$ cat src/rtl/systolic_input_skewer_pkg.sv
// -----------------------------------------------------------------------------
// systolic_input_skewer_pkg
// Shared definitions for the systolic input skewer: FSM state encoding and
// the run-length helpers (wavefront stream length and drain length) as a
// function of the array dimension.
// -----------------------------------------------------------------------------
package systolic_input_skewer_pkg;

  typedef enum logic [2:0] {
    ST_IDLE   = 3'd0,
    ST_LOAD   = 3'd1,
    ST_CLEAR  = 3'd2,
    ST_STREAM = 3'd3,
    ST_DRAIN  = 3'd4,
    ST_DONE   = 3'd5
  } skew_state_t;

  // A full diagonal wavefront over SIZE lanes lasts 2*SIZE-1 steps.
  function automatic int stream_len(input int size);
    return 2 * size - 1;
  endfunction

  // Zero cycles needed for the last wavefront to ripple through the array.
  function automatic int drain_len(input int size);
    return size;
  endfunction

endpackage

$ cat src/rtl/systolic_input_skewer_lane_select.sv
// -----------------------------------------------------------------------------
// systolic_lane_select
// Window selector for one skewed lane. Lane LANE shows buffered beat
// d = step - LANE when 0 <= d < SIZE, otherwise zero.
// Ports:
//   step   : current wavefront step
//   col_a  : column LANE of the A buffer, beat j at [j*I_BITS +: I_BITS]
//   col_b  : column LANE of the B buffer, same packing
//   lane_a : selected A element (or 0)
//   lane_b : selected B element (or 0)
// -----------------------------------------------------------------------------
module systolic_lane_select #(
  parameter int SIZE   = 4,
  parameter int I_BITS = 8,
  parameter int LANE   = 0,
  parameter int CNT_W  = 3
) (
  input  logic [CNT_W-1:0]       step,
  input  logic [SIZE*I_BITS-1:0] col_a,
  input  logic [SIZE*I_BITS-1:0] col_b,
  output logic [I_BITS-1:0]      lane_a,
  output logic [I_BITS-1:0]      lane_b
);

  // Matching step against every legal beat keeps all part-selects constant
  // and makes out-of-window steps fall through to zero naturally.
  always_comb begin
    lane_a = '0;
    lane_b = '0;
    for (int j = 0; j < SIZE; j++) begin
      if (int'(step) == j + LANE) begin
        lane_a = col_a[j*I_BITS +: I_BITS];
        lane_b = col_b[j*I_BITS +: I_BITS];
      end
    end
  end

endmodule

$ cat src/rtl/systolic_input_skewer.sv
// -----------------------------------------------------------------------------
// systolic_input_skewer
// Feeder for a SIZE x SIZE systolic array. Collects SIZE A/B vector pairs over
// valid/ready, then emits a one-cycle clear pulse, a diagonal wavefront (lane k
// delayed k cycles, zero outside its window), an optional all-zero drain, and
// a one-cycle done pulse.
// Build option: define SYSTOLIC_SKEWER_DRAIN_EN to include the SIZE-cycle
// drain phase; without it the stream goes straight to done.
// Ports:
//   i_clock, i_reset       : clock, asynchronous active-high reset
//   i_valid / o_ready      : input beat handshake
//   i_a_vec, i_b_vec       : operand vectors, element k at [k*I_BITS +: I_BITS]
//   o_a_full, o_b_full     : skewed lanes to the array (registered)
//   o_stream_valid         : wavefront/drain data present (registered)
//   o_clear                : one-cycle array clear pulse (registered)
//   o_done                 : one-cycle end-of-run pulse (registered)
// -----------------------------------------------------------------------------
module systolic_input_skewer
  import systolic_input_skewer_pkg::*;
#(
  parameter int SIZE   = 4,
  parameter int I_BITS = 8
) (
  input  logic                   i_clock,
  input  logic                   i_reset,
  input  logic                   i_valid,
  output logic                   o_ready,
  input  logic [SIZE*I_BITS-1:0] i_a_vec,
  input  logic [SIZE*I_BITS-1:0] i_b_vec,
  output logic [SIZE*I_BITS-1:0] o_a_full,
  output logic [SIZE*I_BITS-1:0] o_b_full,
  output logic                   o_stream_valid,
  output logic                   o_clear,
  output logic                   o_done
);

  localparam int CNT_W      = $clog2(2 * SIZE);
  localparam int BEAT_W     = (SIZE > 1) ? $clog2(SIZE) : 1;
  localparam int STREAM_LEN = stream_len(SIZE);
  localparam int DRAIN_LEN  = drain_len(SIZE);

  skew_state_t             state;
  logic [CNT_W-1:0]        step;
  logic [BEAT_W-1:0]       beat;
  logic [SIZE*I_BITS-1:0]  buf_a [SIZE];
  logic [SIZE*I_BITS-1:0]  buf_b [SIZE];
  logic [SIZE*I_BITS-1:0]  lanes_a;
  logic [SIZE*I_BITS-1:0]  lanes_b;
  logic                    accept;

  // Ready is held low while reset is asserted so nothing is accepted then.
  assign o_ready = ~i_reset & ((state == ST_IDLE) | (state == ST_LOAD));
  assign accept  = i_valid & o_ready;

  // Control: FSM, beat index, step counter and operand buffers
  always_ff @(posedge i_clock or posedge i_reset) begin
    if (i_reset) begin
      state <= ST_IDLE;
      step  <= '0;
      beat  <= '0;
      for (int j = 0; j < SIZE; j++) begin
        buf_a[j] <= '0;
        buf_b[j] <= '0;
      end
    end else begin
      case (state)
        ST_IDLE, ST_LOAD: begin
          if (accept) begin
            buf_a[beat] <= i_a_vec;
            buf_b[beat] <= i_b_vec;
            if (beat == BEAT_W'(SIZE - 1)) begin
              beat  <= '0;
              state <= ST_CLEAR;
            end else begin
              beat  <= beat + 1'b1;
              state <= ST_LOAD;
            end
          end
        end
        ST_CLEAR: begin
          step  <= '0;
          state <= ST_STREAM;
        end
        ST_STREAM: begin
          if (step == CNT_W'(STREAM_LEN - 1)) begin
            step  <= '0;
`ifdef SYSTOLIC_SKEWER_DRAIN_EN
            state <= ST_DRAIN;
`else
            state <= ST_DONE;
`endif
          end else begin
            step <= step + 1'b1;
          end
        end
        ST_DRAIN: begin
          if (step == CNT_W'(DRAIN_LEN - 1)) begin
            step  <= '0;
            state <= ST_DONE;
          end else begin
            step <= step + 1'b1;
          end
        end
        ST_DONE: state <= ST_IDLE;
        default: state <= ST_IDLE;
      endcase
    end
  end

  // Per-lane window selection over the transposed buffer columns
  for (genvar k = 0; k < SIZE; k++) begin : g_lane
    logic [SIZE*I_BITS-1:0] col_a;
    logic [SIZE*I_BITS-1:0] col_b;
    for (genvar j = 0; j < SIZE; j++) begin : g_col
      assign col_a[j*I_BITS +: I_BITS] = buf_a[j][k*I_BITS +: I_BITS];
      assign col_b[j*I_BITS +: I_BITS] = buf_b[j][k*I_BITS +: I_BITS];
    end
    systolic_lane_select #(
      .SIZE   (SIZE),
      .I_BITS (I_BITS),
      .LANE   (k),
      .CNT_W  (CNT_W)
    ) u_sel (
      .step   (step),
      .col_a  (col_a),
      .col_b  (col_b),
      .lane_a (lanes_a[k*I_BITS +: I_BITS]),
      .lane_b (lanes_b[k*I_BITS +: I_BITS])
    );
  end

  // Output register stage: outputs reflect the state one cycle later
  always_ff @(posedge i_clock or posedge i_reset) begin
    if (i_reset) begin
      o_a_full       <= '0;
      o_b_full       <= '0;
      o_stream_valid <= 1'b0;
      o_clear        <= 1'b0;
      o_done         <= 1'b0;
    end else begin
      o_a_full       <= (state == ST_STREAM) ? lanes_a : '0;
      o_b_full       <= (state == ST_STREAM) ? lanes_b : '0;
      o_stream_valid <= (state == ST_STREAM) | (state == ST_DRAIN);
      o_clear        <= (state == ST_CLEAR);
      o_done         <= (state == ST_DONE);
    end
  end

endmodule
$ cat config.mk
export PLATFORM = asap7
export DESIGN_NAME = systolic_input_skewer
export DESIGN_NICKNAME = d
export VERILOG_FILES = /design/src/rtl/systolic_input_skewer_pkg.sv /design/src/rtl/systolic_input_skewer_lane_select.sv /design/src/rtl/systolic_input_skewer.sv
export SDC_FILE = /design/constraint.sdc
export NUM_CORES = 1
export LEC_CHECK = 0
export BUFFER_PORTS_ARGS = -buffer_cell BUFx2_ASAP7_75t_R
export CORE_ASPECT_RATIO = 0.75
export CORE_MARGIN = 0.5
export CORE_UTILIZATION = 60
export CORNER = WC
export DETAILED_ROUTE_END_ITERATION = 6
export PLACE_DENSITY = 0.85
export REMOVE_ABC_BUFFERS = 1
export SLEW_MARGIN = 20
export SYNTH_ARGS = -nofsm -noshare
export SYNTH_HDL_FRONTEND = slang
export SYNTH_SLANG_ARGS = --single-unit
$ cat constraint.sdc
# times in ps, capacitances in fF
create_clock -name i_clock -period 3270 [get_ports i_clock]
set_clock_uncertainty 5 [all_clocks]
set_input_delay 163.5 -clock i_clock [delete_from_list [all_inputs] [get_ports i_clock]]
set_output_delay 163.5 -clock i_clock [all_outputs]
set_load 10 [all_outputs]
Yosys cells after proc, flatten, opt, wreduce, memory -nomap -nowiden:

Index checks and enable logic that the tools add are counted.

* register bits: 331
* input bits: 67

* multiplexer cells: 47
* equality and inequality tests: 17
* add/subtract/negate cells: 2
* reductions and logical operators: 7
* bitwise gates (word level): 6
* $lt $le $gt $ge: 2

Operators with widths (number)
* 128-bit bitwise mux: 2
* 8-bit two-way mux: 32
* 32-bit two-way mux: 3
* 32-bit demux with 2-bit select: 1
* 3-bit == test (second input constant): 7
* 3-bit by 2-bit == test with 1-bit output (second input constant): 5
* 3-bit two-way mux: 5
* 3-bit one-hot mux with 4 select lines: 1
* 3-bit one-hot mux with 3 select lines: 1
* 3-bit logical NOT: 2
* 2-bit != test (second input constant): 3
* 2-bit two-way mux: 2
* 3-bit by 1-bit adder with 3-bit output (second input constant): 1
* 3-bit by 1-bit == test with 1-bit output (second input constant): 1
* 3-bit greater-or-equal comparator (second input constant): 1
* 3-bit by 1-bit < comparator with 1-bit output (second input constant): 1
* 2-bit inverter with 3-bit output: 1
* 3-bit AND reduction: 1
* 3-bit nonzero test: 1
* 2-bit by 1-bit adder with 2-bit output (second input constant): 1
* 1-bit bitwise AND: 2
* 2-bit == test (second input constant): 1
* 1-bit bitwise OR: 2
* 2-bit AND reduction: 1
* other kinds (3): 3

Depth between registers and ports, before layout:

Gate-level depths: netlist of the first run.

* depth after elaboration: 6
* mapped depth: 8
* gate-level depth less buffers: 5

Cells and area by module:

Synthesis of the first run repeated with hierarchy kept, for this count alone.

* cell total of the unflattened synthesis: 1654
* area, all modules: 238.223 um^2

By module, submodules not included
* systolic_input_skewer: cells an instance 1371, times used 1, seq. area each 125.475 um^2, area each 207.269 um^2
* systolic_lane_select (g_lane[2].u_sel): cells an instance 99, times used 1, seq. area each 0.000 um^2, area each 9.448 um^2
* systolic_lane_select (g_lane[1].u_sel): cells an instance 82, times used 1, seq. area each 0.000 um^2, area each 8.733 um^2
* systolic_lane_select (g_lane[0].u_sel): cells an instance 59, times used 1, seq. area each 0.000 um^2, area each 6.663 um^2
* systolic_lane_select (g_lane[3].u_sel): cells an instance 43, times used 1, seq. area each 0.000 um^2, area each 6.109 um^2

Worst setup path after synthesis of the first run:

No wires, ideal clock.

* path kind: input to register
* start point: input port i_reset
* end point: register buf_a[106] (netlist name)
* arrival: 1339.8 ps
* stages on the path: 7
* buffers on the path: 2
* setup slack: 1891.1 ps
* required time: 3230.9 ps
* path through: INVx2 AND4x1 NAND3x1 BUFx2 BUFx2 NAND2x1 OA21x2

* word-level cells in the longest chain between the ends: 4

RTL lines
* start, declared: RTL line systolic_input_skewer.sv:25 `input logic i_reset,`
* 1-bit inverter: RTL line systolic_input_skewer.sv:52 `assign o_ready = ~i_reset & ((state == ST_IDLE) | (state == ST_LOAD));`
* 1-bit bitwise AND: RTL line systolic_input_skewer.sv:52
* 1-bit bitwise AND: RTL line systolic_input_skewer.sv:53 `assign accept = i_valid & o_ready;`
* 2-bit AND reduction (no line)
* end signal, assigned by index: RTL line systolic_input_skewer.sv:69 `buf_a[beat] <= i_a_vec;`
* end, declared: RTL line systolic_input_skewer.sv:45 `logic [SIZE*I_BITS-1:0] buf_a [SIZE];`

Every way passes these cells.
A chain may end at the register's enable or synchronous reset.

Final worst setup path of the first run:

* start point: register state[2]
* end point: register buf_b[56] (netlist name)

* word-level cells in the longest chain between the ends: 5

RTL lines
* start, declared: RTL line systolic_input_skewer.sv:42 `skew_state_t state;`
* start signal, assigned: RTL line systolic_input_skewer.sv:58 `state <= ST_IDLE;`
* start signal, assigned: RTL line systolic_input_skewer.sv:73 `state <= ST_CLEAR;`
* start signal, assigned: RTL line systolic_input_skewer.sv:76 `state <= ST_LOAD;`
* 3-bit by 1-bit == test with 1-bit output / 3-bit logical NOT (equally long branches): RTL line systolic_input_skewer.sv:52, systolic_input_skewer.sv:66
* 1-bit bitwise OR: RTL line systolic_input_skewer.sv:52
* 1-bit bitwise AND: RTL line systolic_input_skewer.sv:52
* 1-bit bitwise AND: RTL line systolic_input_skewer.sv:53
* 2-bit AND reduction (no line) *
* end signal, assigned by index: RTL line systolic_input_skewer.sv:70 `buf_b[beat] <= i_b_vec;`
* end, declared: RTL line systolic_input_skewer.sv:46 `logic [SIZE*I_BITS-1:0] buf_b [SIZE];`

Every way passes the cells marked *; elsewhere a longest branch is shown, timed or not.

==> impl_summary.txt, run 1 <==
----------------------------------------------------
[Worst setup path]
  CP Launch Type ... flop
  Delay of the slowest cell on the worst path ... 142 ps
  CP startpoint ... state[2]
  Critical-path cell list ... INVx2, OR4x1, OR3x1, BUFx5, BUFx2, NAND2x1, OA21x2
  Worst endpoint data arrival time ... 780 ps
  Critical path class ... reg -> reg
  Standard cell with the maximum stage delay on the critical path ... DFFASRHQNx1
  Worst-path maximum fanout ... 65
  Crit end category ... flop
  Critical R2R Launch ... state[2]
  CP required ... 3358 ps

[Logic synthesis]
  Share of synthesized registers carrying an async set or reset ... 1.00
  Most area-consuming cells after synthesis ... DFFASRHQNx1 (57%), OA21x2 (13%), NAND2x1 (11%), OA222x2 (3.7%), OA22x2 (2.1%)
  Yosys warns ... 1
  Yosys top cell by area ... DFFASRHQNx1
  Predominant post-synthesis flop cell ... DFFASRHQNx1
  Count of unique library cells instantiated by Yosys ... 32
  Area share of the largest cell type after synthesis ... 0.568
  Post-Syn Area ... 221 um^2
  Flip-flop and latch count after synthesis ... 331
  Leading cell type by number of instances after synthesis ... DFFASRHQNx1
  Avg Inst Size Synth ... 0.168 um^2
  Sequential share of the synthesized area ... 0.568
  Synth cell count leaders ... DFFASRHQNx1 (331), NAND2x1 (275), OA21x2 (275)
  Gate count after technology mapping ... 1312

[Route]
  Routed length per placed instance ... 2.22 um
  Count of TritonRoute iterations in the first routing pass ... 4
  Residual antenna-violating net count after detailed routing ... 0
  Wire length on M4 ... 555 um
  Via count normalized by instance count ... 7.49
  Via count ... 14000
  M2 WL ... 1.44 mm
  Detailed router's first-iteration violation count ... 340
  M3 wire length ... 2.06 mm
  Wire length reported by the detailed router ... 4.15 mm
  Number of DRC violations after detailed routing ... 0

[Global routing]
  Via count of the first global-routing pass ... 12700
  Global router's overall resource usage ... 0.124
  Pin count of the biggest net entering global routing ... 100
  Wire length of the first global-routing pass ... 6.62 mm
  Total global routing overflow ... 0

[Timing]
  Worst slew slack as a fraction of its limit ... 0.218
  Total negative setup slack ... 0 ps
  Final count of pins violating max slew ... 0
  Transition time of the tightest slew-check pin ... 250 ps
  Final Hold Fails ... 0
  Portion of the clock cycle consumed by the worst path in the final layout ... 0.212
  Setup slack of the critical path after layout ... 2578 ps
  Number of failing setup endpoints in the final timing report ... 0
  Setup repair after global routing missed its margin ... no
  Peak Freq ... 1440 MHz
  Time the worst path needs with I/O delays and setup ... 692 ps

[Place]
  Number of placed instances, taps included ... 1823
  Post-DP HPWL ... 2.54 mm
  PortBufs ... 134
  Placer congestion estimate ... 0.543
  Dpl ws ... 2497 ps

[Finish]
  Number of fillers in the final layout ... 1734
  Syn-to-layout area delta ... 13.8%
  Area taken by flip-flops and latches ... 125 um^2
  Count of placed standard cells in the final layout, fillers left out ... 1870
  Number of nets in the layout ... 1803
  Share of final-layout standard cells stronger than drive strength 1 ... 0.346
  Antenna diodes ... 0
  Utilization of the core after routing ... 0.692
  Total area of multi-input combinational cells ... 80.9 um^2

[Clock network]
  TritonCTS clock tree ... built
  Clock edge transition at the registers on the reported setup and hold paths ... 26 ps
  Post-CTS setup buffer count ... 0
  CTS-repair resized insts ... 0
  Clock Root Buffer ... BUFx8
  Cts hold-fix bufs ... 0
  Number of buffers on the longest clock path ... 3
  Number of H-tree levels ... 1
  # clock sinks ... 331
  TritonCTS buffer count ... 18
  Skew-Pair Late Insertion Delay ... 126 ps

[Floorplanning]
  Placeable core region ... 364 um^2
  Die H ... 17.6 um
  Std cell rows ... 61
  Number of ports placed on the die boundary ... 135
  Total die area ... 408 um^2
  DIE WIDTH ... 23.2 um
  Starting density of the core ... 0.608

[Job]
  Number of max-capacitance violations reported ... 0

[Power]
  PwrDens ... 1760 nW/um^2
  Maximum ir drop on the vdd rail ... 0.00110 V
  Leakage ... 2290 nW

[Min path]
  Path type of the worst min-delay path ... in -> async

[Status]
  Outcome ... finished clean

----------------------------------------------------
critical path, delay by kind of cell (launching register included):
| family | cells | cell delay (ps) |
|---|---|---|
| buffers and inverters | 3 | 262 |
| flip-flops | 1 | 142 |
| AND/OR/NAND/NOR | 3 | 159 |
| AO/OA/AOI/OAI | 1 | 40 |
cell usage in the layout, fill, tap and decap left out, types with 10 or more instances in the layout:
cell type    instances
BUFx16f             22
OAI22x1             16
OA21x2             275
OA222x2             47
OA211x2             17
OR3x1               10
AND2x2              18
AO21x1              22
BUFx2              155
NOR2x1              50
TIEHIx1            331
INVx1               90
DFFASRHQNx1        331
OA22x2              32
NAND2x1            275
layout make-up:
cell class,instances,area share
timing repair buffer,175,0.0638
tap,122,0.0141
clock inverter,5,0.00168
sequential,331,0.499
tie,331,0.0575
inverter,93,0.0166
multi-input combinational,786,0.322
clock buffer,27,0.0261
final timing paths:
kind	end	slack (ps)	depth (start not counted)
setup / recovery	buf_b[56]	2578	7
hold / removal	buf_b[36]	65	2
setup reg to reg	buf_b[56]	2578	7
hold reg to reg	buf_b[52]	96	2
max in group asynchronous	o_a_full[29]	2790	6
min in group i_clock	buf_a[62]	70	2
registers in the layout, indices dropped and copies added (netlist names), 2 cells and up:
register and cells:
o_b_full 32, o_a_full 32, buf_a 128, state 3, buf_b 128, beat 2, step 3
stage by stage:
step	total power [W]	hold slack, ps	instance area (um^2)
finish	0.000442	65.2	252
CTS	0.000438	68.5	248
global route	0.000455	63.1	252
detailed placement	0.000374	95.3	241
global placement	0.000371	95.6	240
floorplan	0.000354	93.4	225
cells by family after synthesis:
kind of cell / share of synthesized area
buffers and inverters: 0.0662
other: 0.000198
and+or+nand+nor: 0.147
xor gates and xnor gates: 0.00145
DFF: 0.568
AOI/OAI and AO/OA: 0.218
routing by layer:
metal | track usage | up-vias | part of all wire
M7 | 0 | - | 0
M4 | 0.0231 | 105 | 0.13
M2 | 0.323 | 7857 | 0.35
M3 | 0.251 | 1118 | 0.50
M1 | - | 4925 | -
M5 | 0.0178 | 0 | 0.023
M6 | 0 | 0 | 0
power by group:
group          switching (W)  leakage [nW]  total (W)  internal [W]
sequential         0.0000305           842   0.000186      0.000155
combinational      0.0000914          1310   0.000191     0.0000987
clock              0.0000313           145  0.0000644     0.0000330
No activity file was read; power rests on OpenSTA's default activity.
==> run 2, diff against run 1 <==
==> constraint.sdc (replaced) <==
# times in ps, capacitances in fF
create_clock -name i_clock -period 645 [get_ports i_clock]
set_clock_uncertainty 5 [all_clocks]
set_input_delay 32.25 -clock i_clock [delete_from_list [all_inputs] [get_ports i_clock]]
set_output_delay 32.25 -clock i_clock [all_outputs]
set_load 10 [all_outputs]
==> run 2 against run 1 <==
Global-route usage grew 0.34 points. Combinational power grew to 5.4 times the previous value. Highest routed layer unchanged. Sequential cell count is the same. Maximum frequency grew 16%. Design area grew 7.1%. Final cell count grew 14%. Hold slack lost 61 ps. Largest power group unchanged. Die area is the same.
==> impl_summary.txt, run 2 (synthesis gave the netlist of run 1 again) <==
----------------------------------------------------
[Worst setup path]
  Crit end category ... flop
  Delay of the slowest cell on the worst path ... 149 ps (+7 ps)
  Cell occurring most often along the worst timing path ... BUFx16f
  CP startpoint ... state[1]
  Standard cell with the maximum stage delay on the critical path ... DFFASRHQNx1
  CP top delay family ... simple AND/OR/NAND/NOR gates
  CP Launch Type ... flop
  Critical Path End ... buf_a[15]
  CP required ... 731 ps (-2627 ps)
  Critical-path cell list ... NAND2x2, OR4x1, OR2x2, BUFx6f, BUFx16f, BUFx16f, NAND2x1, OA21x2, BUFx2
  Crit Reg-Reg Endpoint ... buf_a[15]
  Depth of the critical timing path with buffers and inverters included ... 9 (+2)
  Critical path class ... reg -> reg
  Critical R2R Launch ... state[1]
  Worst endpoint data arrival time ... 684 ps (-96 ps)
  Critical path buffers and inverters ... 4 (+1)
  Length in cells of the worst reg-to-reg path ... 9 (+2)
  Worst-path maximum fanout ... 38 (-42%)
  R2R setup slack ... 47 ps (-2531 ps)

[Floorplanning]
  Total die area ... 408 um^2 (unchanged)
  DIE WIDTH ... 23.2 um (unchanged)
  Die H ... 17.6 um (unchanged)
  Placeable core region ... 364 um^2 (unchanged)
  Std cell rows ... 61 (unchanged)
  Starting density of the core ... 0.608 (unchanged)
  Number of ports placed on the die boundary ... 135 (unchanged)

[Route]
  Residual antenna-violating net count after detailed routing ... 0 (unchanged)
  M2 WL ... 1.44 mm (+0.28%)
  Via count ... 15000 (+7.1%)
  Wire length reported by the detailed router ... 4.24 mm (+2.2%)
  M3 wire length ... 2.17 mm (+5.3%)
  Highest metal layer with signal wires ... M5
  Count of TritonRoute iterations in the first routing pass ... 7 (+3)
  Via count normalized by instance count ... 7.06 (-5.7%)
  Number of DRC violations after detailed routing ... 0 (unchanged)
  Wire length on M4 ... 540 um (-2.7%)
  Detailed router's first-iteration violation count ... 390 (+15%)
  Routed length per placed instance ... 2.00 um (-10%)

[Finish]
  Final instance area ... 270 um^2 (+7.1%)
  Highest-count cells in the layout ignoring fill and taps ... BUFx2 (405), DFFASRHQNx1 (331), TIEHIx1 (331)
  Number of fillers in the final layout ... 1637 (-5.6%)
  Commonest non-fill, non-tap cell in the layout ... BUFx2
  Antenna diodes ... 0 (unchanged)
  Top flop regs ... buf_a x128, buf_b x128
  Syn-to-layout area delta ... 22.0%
  Number of nets in the layout ... 2057 (+14%)
  Share of final-layout standard cells stronger than drive strength 1 ... 0.429 (+0.0830)

[Clock network]
  TritonCTS buffer count ... 18 (unchanged)
  Number of H-tree levels ... 1 (unchanged)
  TritonCTS clock tree ... built
  CTS-repair resized insts ... 0 (unchanged)
  Clock Root Buffer ... BUFx8
  Number of buffers on the longest clock path ... 3 (unchanged)
  Clock edge transition at the registers on the reported setup and hold paths ... 24 ps (-2 ps)
  Skew-Pair Late Insertion Delay ... 125 ps (about the same)
  # clock sinks ... 331 (unchanged)

[Timing]
  Total negative setup slack ... 0 ps (unchanged)
  Final count of pins violating max slew ... 0 (unchanged)
  Setup repair after global routing missed its margin ... no
  Worst slew slack as a fraction of its limit ... 0.262 (+0.0436)
  Peak Freq ... 1670 MHz (+16%)
  Final Hold Fails ... 0 (unchanged)
  Portion of the clock cycle consumed by the worst path in the final layout ... 0.927 (+0.715)
  Worst hold margin ... 4.01 ps (-61.2 ps)
  Time the worst path needs with I/O delays and setup ... 598 ps (-94.1 ps)
  Number of failing setup endpoints in the final timing report ... 0 (unchanged)
  Setup slack of the critical path after layout ... 47.0 ps (-2531 ps)
  Transition time of the tightest slew-check pin ... 236 ps (-14.0 ps)

[Place]
  PortBufs ... 134 (unchanged)
  Post-DP HPWL ... 2.47 mm (-2.7%)
  Placer congestion estimate ... 0.544 (about the same)
  Dpl ws ... 122 ps (-2375 ps)
  Post-place instance area ... 241 um^2 (+0.15%)

[Status]
  Outcome ... finished clean

[Power]
  Maximum ir drop on the vdd rail ... 0.00569 V (+420%)
  PwrDens ... 8540 nW/um^2 (+390%)
  Leakage ... 2520 nW (+9.8%)

[Global routing]
  Total global routing overflow ... 0 (unchanged)
  Global router's overall resource usage ... 0.128 (+0.00343)
  Wire length of the first global-routing pass ... 6.88 mm (+4.0%)
  Via count of the first global-routing pass ... 13800 (+8.6%)
  Pin count of the biggest net entering global routing ... 89 (-11%)

[Job]
  Number of max-capacitance violations reported ... 0 (unchanged)

[Min path]
  Path type of the worst min-delay path ... in -> async

----------------------------------------------------
==> run 2: tightest hold or removal path, cell delays in order <==
cell and delay, ps:
BUFx2 24, BUFx2 34, BUFx2 36, INVx6 53
==> run 2: worst min path at each step <==
stage / startpoint / end / slack, ps / cells after the start
final: i_reset / buf_b[83] / 4 / 4
after global routing: i_reset / beat[1] / 0.7 / 4
after CTS: i_reset / beat[1] / 3 / 4
after detailed placement: i_a_vec[30] / buf_a[94] / 74 / 2
after global placement: i_b_vec[10] / buf_b[42] / 74 / 2
after floorplan: i_a_vec[16] / buf_a[48] / 42 / 1
==> run 2: routing by layer <==
metal  track usage  vias to the layer above
M7               0                        -
M6               0                        0
M5          0.0163                        0
M4          0.0242                      123
M3           0.267                     1106
M2           0.321                     8333
M1               -                     5433
==> run 2: repair_timing <==
item	in CTS	in global routing
setup buffers	0	0
hold buffers	259	0
hold endpoints to repair	318	0
==> run 2: power breakdown <==
part           switching (W)  total [W]  internal (W)
Clock               0.000159   0.000335      0.000175
Combinational       0.000485    0.00103      0.000545
Sequential          0.000149   0.000935      0.000785
Total               0.000794    0.00230       0.00151
==> run 2: stage by stage <==
step	cells	util	power [W]
2_1_floorplan	1541	-	0.00179
3_3_place_gp	1825	0.663	0.00187
3_5_place_dp	1825	0.663	0.00188
4_1_cts	2116	0.735	0.00228
5_1_grt	2124	0.741	0.00237
6_report	2124	0.741	0.00230
==> run 2: area by class of cell <==
| type | count | area [um^2] | share of cell area |
|---|---|---|---|
| Clock buffer | 26 | 6.79 | 0.0252 |
| Clock inverter | 6 | 0.496 | 0.00184 |
| Inverter | 93 | 4.17 | 0.0155 |
| Multi-Input combinational cell | 786 | 80.9 | 0.300 |
| Sequential cell | 331 | 125 | 0.465 |
| Tap cell | 122 | 3.56 | 0.0132 |
| Tie cell | 331 | 14.5 | 0.0537 |
| Timing Repair Buffer | 429 | 33.8 | 0.125 |
